<file path="src/rtl/cond_eval_unit.sv">
// cond_eval_unit: NZCV flag sets with a condition-code evaluator behind a valid/ready result register.
module cond_eval_unit #(
  parameter int         FLAG_SETS   = 2,
  parameter int         SEL_W       = (FLAG_SETS > 1) ? $clog2(FLAG_SETS) : 1,
  parameter bit         BYPASS      = 1'b1,
  parameter logic [3:0] RESET_FLAGS = 4'b0000,
  parameter int         CNT_W       = 8
) (
  input  logic             clk_i,
  input  logic             rst_i,
  input  logic             flags_we_i,
  input  logic [SEL_W-1:0] flags_set_i,
  input  logic [3:0]       alu_flags_i,
  input  logic             eval_valid_i,
  output logic             eval_ready_o,
  input  logic [3:0]       cond_i,
  input  logic [SEL_W-1:0] eval_set_i,
  output logic             signal_valid_o,
  input  logic             signal_ready_i,
  output logic             signal_o,
  output logic [3:0]       flags_o,
  output logic [CNT_W-1:0] taken_cnt_o
);
  logic [3:0]       flags_q [FLAG_SETS];
  logic             signal_valid_q, signal_valid_d;
  logic             signal_q, signal_d;
  logic [CNT_W-1:0] cnt_q, cnt_d;
  logic [SEL_W-1:0] wr_idx, ev_idx;
  logic [3:0]       ev_flags;
  logic [15:0]      tbl;
  logic             n, z, c, v, res, accept;
  assign wr_idx = (32'(flags_set_i) < FLAG_SETS) ? flags_set_i : '0;
  assign ev_idx = (32'(eval_set_i) < FLAG_SETS) ? eval_set_i : '0;
  assign flags_o = flags_q[ev_idx];
  assign ev_flags = (BYPASS && flags_we_i && wr_idx == ev_idx) ? alu_flags_i : flags_q[ev_idx];
  assign {n, z, c, v} = ev_flags;
  // Truth table indexed by condition code, EQ at bit 0 through NV at bit 15.
  assign tbl = {1'b0, 1'b1, z | (n ^ v), ~z & ~(n ^ v), n ^ v, ~(n ^ v), ~c | z, c & ~z,
                ~v, v, ~n, n, ~c, c, ~z, z};
  assign res = tbl[cond_i];
  assign eval_ready_o = ~signal_valid_q | signal_ready_i;
  assign accept = eval_valid_i & eval_ready_o;
  always_comb begin
    signal_valid_d = accept | (signal_valid_q & ~signal_ready_i);
    signal_d = accept ? res : signal_q;
    cnt_d = (accept && res && !(&cnt_q)) ? cnt_q + CNT_W'(1) : cnt_q;
  end
  always_ff @(posedge clk_i) begin
    if (rst_i) begin
      for (int i = 0; i < FLAG_SETS; i++) flags_q[i] <= RESET_FLAGS;
      signal_valid_q <= 1'b0;
      signal_q <= 1'b0;
      cnt_q <= '0;
    end else begin
      if (flags_we_i) flags_q[wr_idx] <= alu_flags_i;
      signal_valid_q <= signal_valid_d;
      signal_q <= signal_d;
      cnt_q <= cnt_d;
    end
  end
  assign signal_valid_o = signal_valid_q;
  assign signal_o = signal_q;
  assign taken_cnt_o = cnt_q;
endmodule
</file>
<file path="config.mk">
export PLATFORM = asap7
export DESIGN_NAME = cond_eval_unit
export DESIGN_NICKNAME = d
export VERILOG_FILES = /design/src/rtl/cond_eval_unit.sv
export SDC_FILE = /design/constraint.sdc
export NUM_CORES = 1
export LEC_CHECK = 0
export BUFFER_PORTS_ARGS = -buffer_cell BUFx4_ASAP7_75t_R
export CORE_ASPECT_RATIO = 1.1
export CORE_MARGIN = 2
export CORE_UTILIZATION = 49
export CORNER = WC
export DETAILED_ROUTE_END_ITERATION = 10
export GPL_ROUTABILITY_DRIVEN = 0
export MAX_ROUTING_LAYER = M5
export PLACE_DENSITY = 0.77
export SYNTH_ARGS = -nofsm -noshare
export SYNTH_HDL_FRONTEND = slang
export SYNTH_SLANG_ARGS = --single-unit
</file>
<file path="constraint.sdc">
# times in ps, capacitances in fF
create_clock -name clk_i -period 596 [get_ports clk_i]
set_clock_uncertainty 20 [all_clocks]
set_input_delay 119.2 -clock clk_i [delete_from_list [all_inputs] [get_ports clk_i]]
set_output_delay 119.2 -clock clk_i [all_outputs]
set_load 0.5 [all_outputs]
</file>
Word level (Yosys, flattened, before mapping):

Memory sizes are Yosys's and may differ from the RTL's.
Index checks and enable logic that the tools add are counted.
W data, S select, Z words.

* flip-flop bits (word level): 10
* memory bits (writable): 8
* input port bits: 15
* output and inout bits: 15
* logic and storage cells: 40
* memories kept: 1

* $add $sub $neg: 1
* order comparisons: 1
* equal/unequal tests: 1
* mux-type cells: 11
* bitwise operators: 16
* reduce and logical (&&, ||, !) cells: 6

Memories
* flags_q: words 2, width 4, rd ports 1, clocked after memory_dff 0, write ports 2, RTL line 24 `logic [3:0] flags_q [FLAG_SETS];`

Operators with widths (count)
* $add A8 B1 Y8 const B: 1
* $mux W1: 8
* $mux W4: 2
* $reduce_and A8 Y1: 1
* $not A1 Y1: 7
* $lt A4 B5 Y1 const B: 1
* $and A1 B1 Y1: 4
* $bmux W1 S4: 1
* $or A1 B1 Y1: 4
* $reduce_or A4 Y1: 1
* $logic_and A1 B1 Y1: 3
* $eq A1 B1 Y1: 1
* $logic_not A1 Y1: 1
* $xor A1 B1 Y1: 1

Depth between registers and ports, before layout:

Gate-level depths: netlist (run 1).

* depth in word-level cells: 10
* gate-level depth with buffers: 11
* mapped depth without buffers: 9

Worst setup path after synthesis (run 1):

No wires, ideal clock.

* kind: in2reg
* start point: input flags_we_i
* end point: register cnt_q[2] (netlist: taken_cnt_o[2])
* library setup time: 7.9 ps
* arrival: 577.4 ps
* data required time: 568.1 ps
* setup slack: -9.3 ps
* stages on the path: 11
* buffers on the path: 2
* cell sequence: BUFx6f > INVx1 > OA21x2 > AO222x2 > XOR2x2 > AO32x1 > NOR2x1 > XNOR2x2 > OR2x2 > OA211x2 > BUFx6f

* word-level cells in the longest chain between the ends: 9
* elaborated cells between the ends (all ways): 16
* classes of those cells: 3 x mux; 10 x bitwise; 3 x reduce/logical

Ends and longest elaborated chain
* start: declaration: RTL line 11 `input logic flags_we_i,`
* $logic_and A1 B1 Y1 *: RTL line 35 `assign ev_flags = (BYPASS && flags_we_i && wr_idx == ev_idx) ? alu_flags_i : flags_q[ev_idx];`
* $mux W4 *: RTL line 35
* $xor A1 B1 Y1: RTL line 38 `assign tbl = {1'b0, 1'b1, z | (n ^ v), ~z & ~(n ^ v), n ^ v, ~(n ^ v), ~c | z, c & ~z,`
* $not A1 Y1: RTL line 38
* $and A1 B1 Y1: RTL line 38
* $bmux W1 S4 *: RTL line 40 `assign res = tbl[cond_i];`
* $mux W1 (implied by the code) *: RTL line 40
* $logic_and A1 B1 Y1 * (2 in series): RTL line 46 `cnt_d = (accept && res && !(&cnt_q)) ? cnt_q + CNT_W'(1) : cnt_q;`
* end signal: assignment: RTL line 58 `cnt_q <= cnt_d;`
* end: declaration: RTL line 27 `logic [CNT_W-1:0] cnt_q, cnt_d;`

Mark *: on every way between the ends. The rest lies on a longest branch, timed or not. The select of a mux whose other input is x is not followed.
A chain may end at the register's enable or synchronous reset.

Worst setup path after layout (run 1):

* start point: input flags_set_i
* end point: register cnt_q[6] (netlist: taken_cnt_o[6])

* word-level cells in the longest chain between the ends: 10
* elaborated cells between the ends (all ways): 17
* classes of those cells: 1 x eq/ne; 3 x mux; 10 x bitwise; 3 x reduce/logical

Ends and longest elaborated chain
* start: declaration: RTL line 12 `input logic [SEL_W-1:0] flags_set_i,`
* $eq A1 B1 Y1 *: RTL line 35
* $logic_and A1 B1 Y1 *: RTL line 35
* $mux W4 *: RTL line 35
* $xor A1 B1 Y1: RTL line 38
* $not A1 Y1: RTL line 38
* $and A1 B1 Y1: RTL line 38
* $bmux W1 S4 *: RTL line 40
* $mux W1 (implied by the code) *: RTL line 40
* $logic_and A1 B1 Y1 * (2 in series): RTL line 46

Marked as above.

==> impl_metrics.json, run 1 <==
{
  "max_slew_margin_pct": 60.8,
  "status": "finished, final reports clean",
  "cts_buffers": 3,
  "synth_fp_nets": 164,
  "path_clk_slew_ps": 51,
  "place_hpwl_um": 279,
  "grt_setup_unrepaired": "no",
  "syn-instance-count": 149,
  "vias_per_cell": 5.77,
  "first_iter_violations": 27,
  "routed_wirelength_um": 335,
  "h-tree-depth": 1,
  "p_per_area_nw_per_um2": 3200,
  "cts_buffer_depth": 2,
  "io_buffers": 29,
  "ant_nets": 0,
  "design.core.area_um2": 33.4,
  "crit_chain": "BUFx4, XNOR2x1, AND2x4, AO222x2, XOR2x2, AO32x1, NOR2x1, XNOR2x2, OR5x1, NAND2x1",
  "min_to": "signal_valid_o",
  "nets": 189,
  "reg2reg_slack_ps": 72,
  "cp-end-kind": "flop",
  "drc": 0,
  "dieWidth_um": 9.69,
  "grt_pass1_vias": 1237,
  "synth_cell_types": 28,
  "area_delta_synth_final_pct": 22.0,
  "avgSynthCellArea_um2": 0.117,
  "p_leak_nw": 273,
  "clk_latency_ps": 67,
  "r2r_end": "taken_cnt_o[4]",
  "vias": 1252,
  "min_path_cells": 2,
  "drive_above_1_share_pct": 48.6,
  "ys_warn_count": 1,
  "row_count": 22,
  "layout_common_cells": "BUFx4, INVx1, DFFHQNx1",
  "cts_tree": "done",
  "r2r_cells": 8,
  "worstMarginPinSlew_ps": 125,
  "cpLargestDelayFamily": "simple AND/OR/NAND/NOR gates",
  "max_freq_ghz": 1.84,
  "hp-class": "input pin to flop",
  "slowest_stage": "OR5x1",
  "overflow": 0,
  "crit_type": "input pin to flop",
  "holdBufCountCts": 0,
  "clock_sinks": 18,
  "final_util_pct": 63.8,
  "hp-start": "rst_i",
  "die-area_um2": 99.4,
  "track_usage_pct": 5.49,
  "ioPinCount": 30,
  "drv_slew": 0,
  "path_max_fanout": 4,
  "finalHoldViolations": 0,
  "detail_route.wl_per_cell_um": 1.54,
  "grt_pass1_wl_um": 560,
  "synth_area_um2": 17.5,
  "cts-root-buf": "BUFx2",
  "min_period_ps": 544,
  "finalSetupViolCount": 0,
  "antenna_cells": 0,
  "cts_setup_buffers": 0,
  "seq_area_frac_synth_pct": 30.1,
  "fillers": 180,
  "die_h_um": 10.3,
  "fin_crit_sh_pct": 91.2,
  "r2r-start": "taken_cnt_o[0]",
  "crit_arrival_ps": 570,
  "cts_resized": 0,
  "total_power_mw": 0.0681,
  "crit_path_start_kind": "input pin",
  "final_common_cell": "BUFx4",
  "critPathRequiredTime_ps": 622,
  "cp_slowest_stage_delay_ps": 75,
  "worst-path-buf-inv": 1,
  "ys_ff_latch": 18,
  "ir_drop_uv": 2970,
  "cap_violations": 0,
  "dr.pass1.iters": 2,
  "start_util_pct": 52.3,
  "grt_max_degree": 16
}
-- power breakdown --
group | internal [mW] | switching, mW
Sequential | 0.0297 | 0.00102
Combinational | 0.0123 | 0.00932
Clock | 0.00643 | 0.00908
-- through the flow --
step,hold WS [ps],std cells,TNS (ps),instance area [um2],worst slack (ps)
2_1_floorplan,58.8,149,-12.2,17.6,-6.11
3_3_place_gp,62.1,213,-132,21.0,-20.8
3_5_place_dp,63.8,213,-150,21.0,-23.9
4_1_cts,48.5,217,0,21.3,51.7
5_1_grt,45.5,217,0,21.3,47.1
6_report,48.8,217,0,21.3,52.3
-- metal layers --
metal | share of wire (%) | routed length (um) | track usage, %
M4 | 9.0 | 30 | 1.69
M3 | 45 | 150 | 8.23
M7 | 0 | 0 | -
M2 | 40 | 135 | 9.02
M5 | 5.4 | 18 | 1.60
M6 | 0 | 0 | -
-- flip-flops by register name (all words and copies together), names as in the netlist --
| register | count |
|---|---|
| flags_q | 8 |
| signal_o | 1 |
| taken_cnt_o | 8 |
| signal_valid_o | 1 |
-- cells by family after synthesis --
group	count (synthesis)	synth area share [%]
flops	18	30.1
buf+inv	43	16.0
compound gates	41	27.0
xor+xnor	5	4.68
simple gates	42	22.3
-- final cells by class --
class                      instances  area [um2]  share of cell area, %
tap                               44        1.28                   6.03
timing repair buffer              39        3.91                   18.4
multi-input combinational         88        9.42                   44.2
clock buffer                       4       0.335                   1.58
inverter                          24        1.09                   5.14
sequential                        18        5.25                   24.7
-- cells in the mapped netlist --
cell      number  share of area (%)
XNOR2x2        1               0.92
OA211x2       15                 10
INVx1         23                5.8
AO32x1         2                1.3
BUFx6f         4                3.3
AO21x1         7                3.5
OR2x2          7                3.5
INVx2          1               0.33
OR3x1          6                3.0
OAI22x1        1               0.84
XOR2x2         3                2.8
AOI21x1        2                1.3
AND2x4         1               0.84
NAND2x2        2                1.7
AO222x2        2                2.0
OR5x1          1               0.67
BUFx3          3                1.5
NOR2x1         4                2.0
NAND2x1       13                6.5
OA21x2         5                2.9
AND2x2         3                1.5
BUFx2         12                5.0
XNOR2x1        1                1.0
AOI211x1       1                1.0
AND3x1         4                2.0
DFFHQNx1      18                 30
OR4x1          1               0.58
OAI21x1        6                4.0
-- worst max path at each step --
stage / startpoint / end / slack, ps / cells after the start
after floorplan: flags_set_i / taken_cnt_o[2] / -6 / 10
after global placement: flags_set_i / taken_cnt_o[6] / -21 / 10
after detailed placement: flags_set_i / taken_cnt_o[0] / -24 / 11
after CTS: flags_set_i / taken_cnt_o[0] / 52 / 11
after global routing: eval_set_i / taken_cnt_o[0] / 47 / 11
final: flags_set_i / taken_cnt_o[6] / 52 / 10
Power figures use the tool's default switching activity.
==> run 2: changes to the inputs <==
--- a/config.mk
+++ b/config.mk
@@ -7,3 +7,4 @@
 export LEC_CHECK = 0
-export BUFFER_PORTS_ARGS = -buffer_cell BUFx4_ASAP7_75t_R
+export BUFFER_PORTS_ARGS = -buffer_cell BUFx2_ASAP7_75t_R
+export CAP_MARGIN = 30
 export CORE_ASPECT_RATIO = 1.1
--- a/constraint.sdc
+++ b/constraint.sdc
@@ -5,2 +5,2 @@
 set_output_delay 119.2 -clock clk_i [all_outputs]
-set_load 0.5 [all_outputs]
+set_load 1 [all_outputs]
==> impl_metrics.json, run 2 (synthesis gave the netlist of run 1 again) <==
{
  "top_layer": "M5",
  "status": "finished, final reports clean",
  "cts_resized": 0,
  "max_freq_ghz": 1.84,
  "m2_length_um": 132,
  "vias_per_cell": 5.91,
  "routed_wirelength_um": 334,
  "switching_share_pct": 29.3,
  "crit_path_start_kind": "input pin",
  "design.core.area_um2": 33.4,
  "ioPinCount": 30,
  "final_common_cell": "BUFx2",
  "dieWidth_um": 9.69,
  "overflow": 0,
  "area_delta_synth_final_pct": 16.9,
  "start_util_pct": 52.3,
  "nets": 190,
  "path_max_fanout": 7,
  "cts_buffer_depth": 2,
  "path_clk_slew_ps": 51,
  "finalSetupViolCount": 0,
  "hp-start": "rst_i",
  "hp-class": "input pin to flop",
  "max_slew_margin_pct": 58.6,
  "cap_violations": 0,
  "dr_wl_m3_um": 156,
  "clock_sinks": 18,
  "min_period_ps": 544,
  "layout_common_cells": "BUFx2, INVx1, DFFHQNx1",
  "detail_route.wl_per_cell_um": 1.53,
  "r2r-start": "flags_q[0][0]",
  "fillers": 161,
  "drv_slew": 0,
  "grt_pass1_vias": 1262,
  "p_clk_share_pct": 23.0,
  "crit_arrival_ps": 570,
  "finalHoldViolations": 0,
  "dr.pass1.iters": 4,
  "fin_crit_sh_pct": 91.3,
  "row_count": 22,
  "p_sw_mw": 0.0196,
  "h-tree-depth": 1,
  "die-area_um2": 99.4,
  "grt_setup_unrepaired": "no",
  "cp_slowest_stage_delay_ps": 66,
  "place_hpwl_um": 279,
  "drive_above_1_share_pct": 48.9,
  "combinationalPowerShare_pct": 30.9,
  "cp-end-kind": "flop",
  "worstMarginPinSlew_ps": 132,
  "holdBufCountCts": 0,
  "clk_latency_ps": 68,
  "min_path_cells": 2,
  "grt_pass1_wl_um": 562,
  "r2r_end": "taken_cnt_o[0]",
  "crit_top_cell": "BUFx2",
  "seqPwrFrac_pct": 46.1,
  "critPathRequiredTime_ps": 622,
  "power.internal_mw": 0.0470,
  "first_iter_violations": 20,
  "r2r_cells": 10,
  "cts_tree": "done",
  "track_usage_pct": 5.50,
  "p_per_area_nw_per_um2": 3280,
  "wl_m4_um": 31,
  "total_power_mw": 0.0668,
  "min_to": "signal_valid_o",
  "cts_setup_buffers": 0,
  "slowest_stage": "XNOR2x2",
  "crit_type": "input pin to flop",
  "reg2reg_slack_ps": 72,
  "antenna_cells": 0,
  "vias": 1288,
  "finalSetupTns_ps": 0,
  "io_buffers": 29,
  "ir_drop_uv": 2420,
  "die_h_um": 10.3,
  "worst-path-buf-inv": 3,
  "crit_chain": "BUFx2, BUFx2, AND2x2, AO222x2, XOR2x2, AO32x1, NOR2x1, XNOR2x2, BUFx6f, OAI21x1, OA211x2",
  "p_leak_nw": 240,
  "drc": 0,
  "cpLargestDelayFamily": "compound AO/OA/AOI/OAI gates",
  "grt_max_degree": 16,
  "ant_nets": 0,
  "cts_buffers": 3,
  "cts-root-buf": "BUFx2"
}
==> run 2: changes by cell type in the layout (fill, tap and decap cells not counted) <==
cell,change
BUFx2,+30
BUFx3,+2
BUFx4,-29
BUFx6f,-2
==> run 2: metrics by stage <==
step / hold slack, ps / cell area [um2] / util [%] / setup slack [ps] / cells
final: 46.6 / 20.4 / 61.1 / 51.6 / 218
after global routing: 42.7 / 20.4 / 61.1 / 46.5 / 218
after CTS: 45.7 / 20.4 / 61.1 / 52.6 / 218
after detailed placement: 62.6 / 20.1 / 60.1 / -23.9 / 214
after global placement: 62.3 / 20.1 / 60.1 / -22.1 / 214
after floorplan: 58.8 / 17.6 / - / -6.11 / 149
==> run 2: worst max-delay path by stage <==
stage / from / to / slack [ps] / cells after the start
after global placement: flags_set_i / taken_cnt_o[6] / -22 / 10
after floorplan: flags_set_i / taken_cnt_o[2] / -6 / 10
final: eval_set_i / taken_cnt_o[0] / 52 / 11
after CTS: flags_set_i / taken_cnt_o[0] / 53 / 11
after detailed placement: flags_set_i / taken_cnt_o[0] / -24 / 11
after global routing: eval_set_i / taken_cnt_o[0] / 47 / 11
==> run 2: power by group through the flow <==
| stage | Sequential (mW) | Combinational, mW | Clock (mW) |
|---|---|---|---|
| 2_1_floorplan | 0.0319 | 0.0159 | 0 |
| 5_1_grt | 0.0309 | 0.0218 | 0.0168 |
| 4_1_cts | 0.0308 | 0.0209 | 0.0156 |
| 3_3_place_gp | 0.0319 | 0.0205 | 0 |
| 6_report | 0.0308 | 0.0207 | 0.0154 |
| 3_5_place_dp | 0.0320 | 0.0208 | 0 |
==> run 2: area by class of cell <==
type	instances	area [um2]	area share [%]
Multi-Input combinational cell	88	9.42	46.2
Sequential cell	18	5.25	25.7
Timing Repair Buffer	40	3.02	14.8
Tap cell	44	1.28	6.29
Inverter	24	1.09	5.36
Clock buffer	4	0.335	1.64
==> run 2: worst reg2reg max path, stage delays in order (launching register included) <==
cell and delay [ps]:
DFFHQNx1 83, INVx1 21, OA211x2 59, OR3x1 48
XOR2x2 41, AO32x1 47, NOR2x1 22, XNOR2x2 66
BUFx6f 36, OAI21x1 18, OA211x2 41
==> run 2: routing by layer <==
| layer | track usage, % | vias up |
|---|---|---|
| M3 | 8.20 | 69 |
| M2 | 8.91 | 669 |
| M5 | 1.56 | 0 |
| M4 | 1.96 | 14 |
| M6 | - | 0 |
| M7 | - | - |
| M1 | - | 536 |
==> run 3: changes to the inputs <==
CAP_MARGIN = 40   (was 30)
REMOVE_ABC_BUFFERS = 1   (was not set)
==> impl_metrics.json, run 3 (synthesis gave the netlist of run 1 again) <==
{
  "placed_area_um2": 20.2,
  "track_usage_pct": 5.43,
  "p_per_area_nw_per_um2": 3270,
  "status": "finished, final reports clean",
  "place_hpwl_um": 285,
  "cts-root-buf": "BUFx2",
  "place_ws_ps": -26.3,
  "io_buffers": 29,
  "max_slew_margin_pct": 61.7,
  "dr.pass1.iters": 2,
  "holdBufCountCts": 0,
  "drc": 0,
  "crit_path_start": "eval_set_i",
  "start_util_pct": 52.3,
  "min_period_ps": 549,
  "dieWidth_um": 9.69,
  "worstMarginPinSlew_ps": 123,
  "hp-start": "rst_i",
  "setup_ws_ps": 46.8,
  "ioPinCount": 30,
  "h-tree-depth": 1,
  "grt_pass1_wl_um": 554,
  "slowest_stage": "XNOR2x2",
  "p_leak_nw": 242,
  "design.core.area_um2": 33.4,
  "cts_setup_buffers": 0,
  "final-seq-area_um2": 5.25,
  "total_power_mw": 0.0671,
  "first_iter_violations": 32,
  "die_h_um": 10.3,
  "clk_latency_ps": 66,
  "multi_input_area_um2": 9.42,
  "finalSetupViolCount": 0,
  "row_count": 22,
  "final_util_pct": 61.5,
  "clock_sinks": 18,
  "wl_m4_um": 28,
  "die-area_um2": 99.4,
  "dr_wl_m3_um": 159,
  "cap_violations": 0,
  "crit_path_start_kind": "input pin",
  "vias": 1304,
  "m2_length_um": 129,
  "area_delta_synth_final_pct": 17.5,
  "worst-path-buf-inv": 4,
  "cts_tree": "done",
  "grt_pass1_vias": 1318,
  "cp-end-kind": "flop",
  "cts_buffers": 3,
  "drv_slew": 0,
  "critPathRequiredTime_ps": 623,
  "path_clk_slew_ps": 50,
  "cts_buffer_depth": 2,
  "path_max_fanout": 5,
  "overflow": 0,
  "grt_max_degree": 16,
  "ir_drop_uv": 2180,
  "postLayoutCellArea_um2": 20.5,
  "cp_slowest_stage_delay_ps": 66,
  "vias_per_cell": 5.95,
  "cpLargestDelayFamily": "compound AO/OA/AOI/OAI gates",
  "final_common_cell": "BUFx2",
  "ant_nets": 0,
  "hp-class": "input pin to flop",
  "crit_arrival_ps": 576,
  "finalSetupTns_ps": 0,
  "crit_type": "input pin to flop",
  "max_freq_ghz": 1.82,
  "fillers": 184,
  "finalHoldViolations": 0,
  "detail_route.wl_per_cell_um": 1.55,
  "nets": 191,
  "grt_setup_unrepaired": "no",
  "crit_chain": "BUFx2, BUFx3, INVx2, OA211x2, OR3x1, XOR2x2, AO32x1, NOR2x1, XNOR2x2, BUFx3, OAI21x1, OA211x2",
  "routed_wirelength_um": 339,
  "antenna_cells": 0,
  "r2r-start": "taken_cnt_o[0]",
  "cts_resized": 0,
  "fin_crit_sh_pct": 92.1,
  "layout_common_cells": "BUFx2, INVx1, DFFHQNx1",
  "drive_above_1_share_pct": 48.6
}
run 3: final cells by class:
class	instances	area share, %
Clock buffer	4	1.63
Inverter	24	5.19
Multi-Input combinational cell	88	45.9
Sequential cell	18	25.6
Tap cell	44	6.25
Timing Repair Buffer	41	15.4
run 3: report_power, final:
part / total, mW / switching (mW) / internal, mW
registers: 0.0308 / 0.00110 / 0.0297
logic: 0.0211 / 0.00967 / 0.0113
clock network: 0.0151 / 0.00867 / 0.00642
total: 0.0671 / 0.0194 / 0.0474
run 3: routing by layer:
layer,share of wire (%),GRT usage (%)
M3,47,8.54
M7,0,-
M5,6.5,1.86
M6,0,-
M4,8.3,1.89
M2,38,8.07
run 3: metrics by stage:
stage / hold WS (ps) / instances
after floorplan: 58.8 / 130
after global placement: 62.1 / 215
after detailed placement: 64.1 / 215
after CTS: 46.2 / 219
after global routing: 44.7 / 219
final: 46.3 / 219
run 3: path summary, 6_finish.rpt:
| kind | slack (ps) | to | cells past startpoint |
|---|---|---|---|
| max | 47 | taken_cnt_o[1] | 12 |
| min | 46 | signal_valid_o | 2 |
| max reg2reg | 66 | taken_cnt_o[4] | 8 |
| min reg2reg | 65 | taken_cnt_o[7] | 1 |
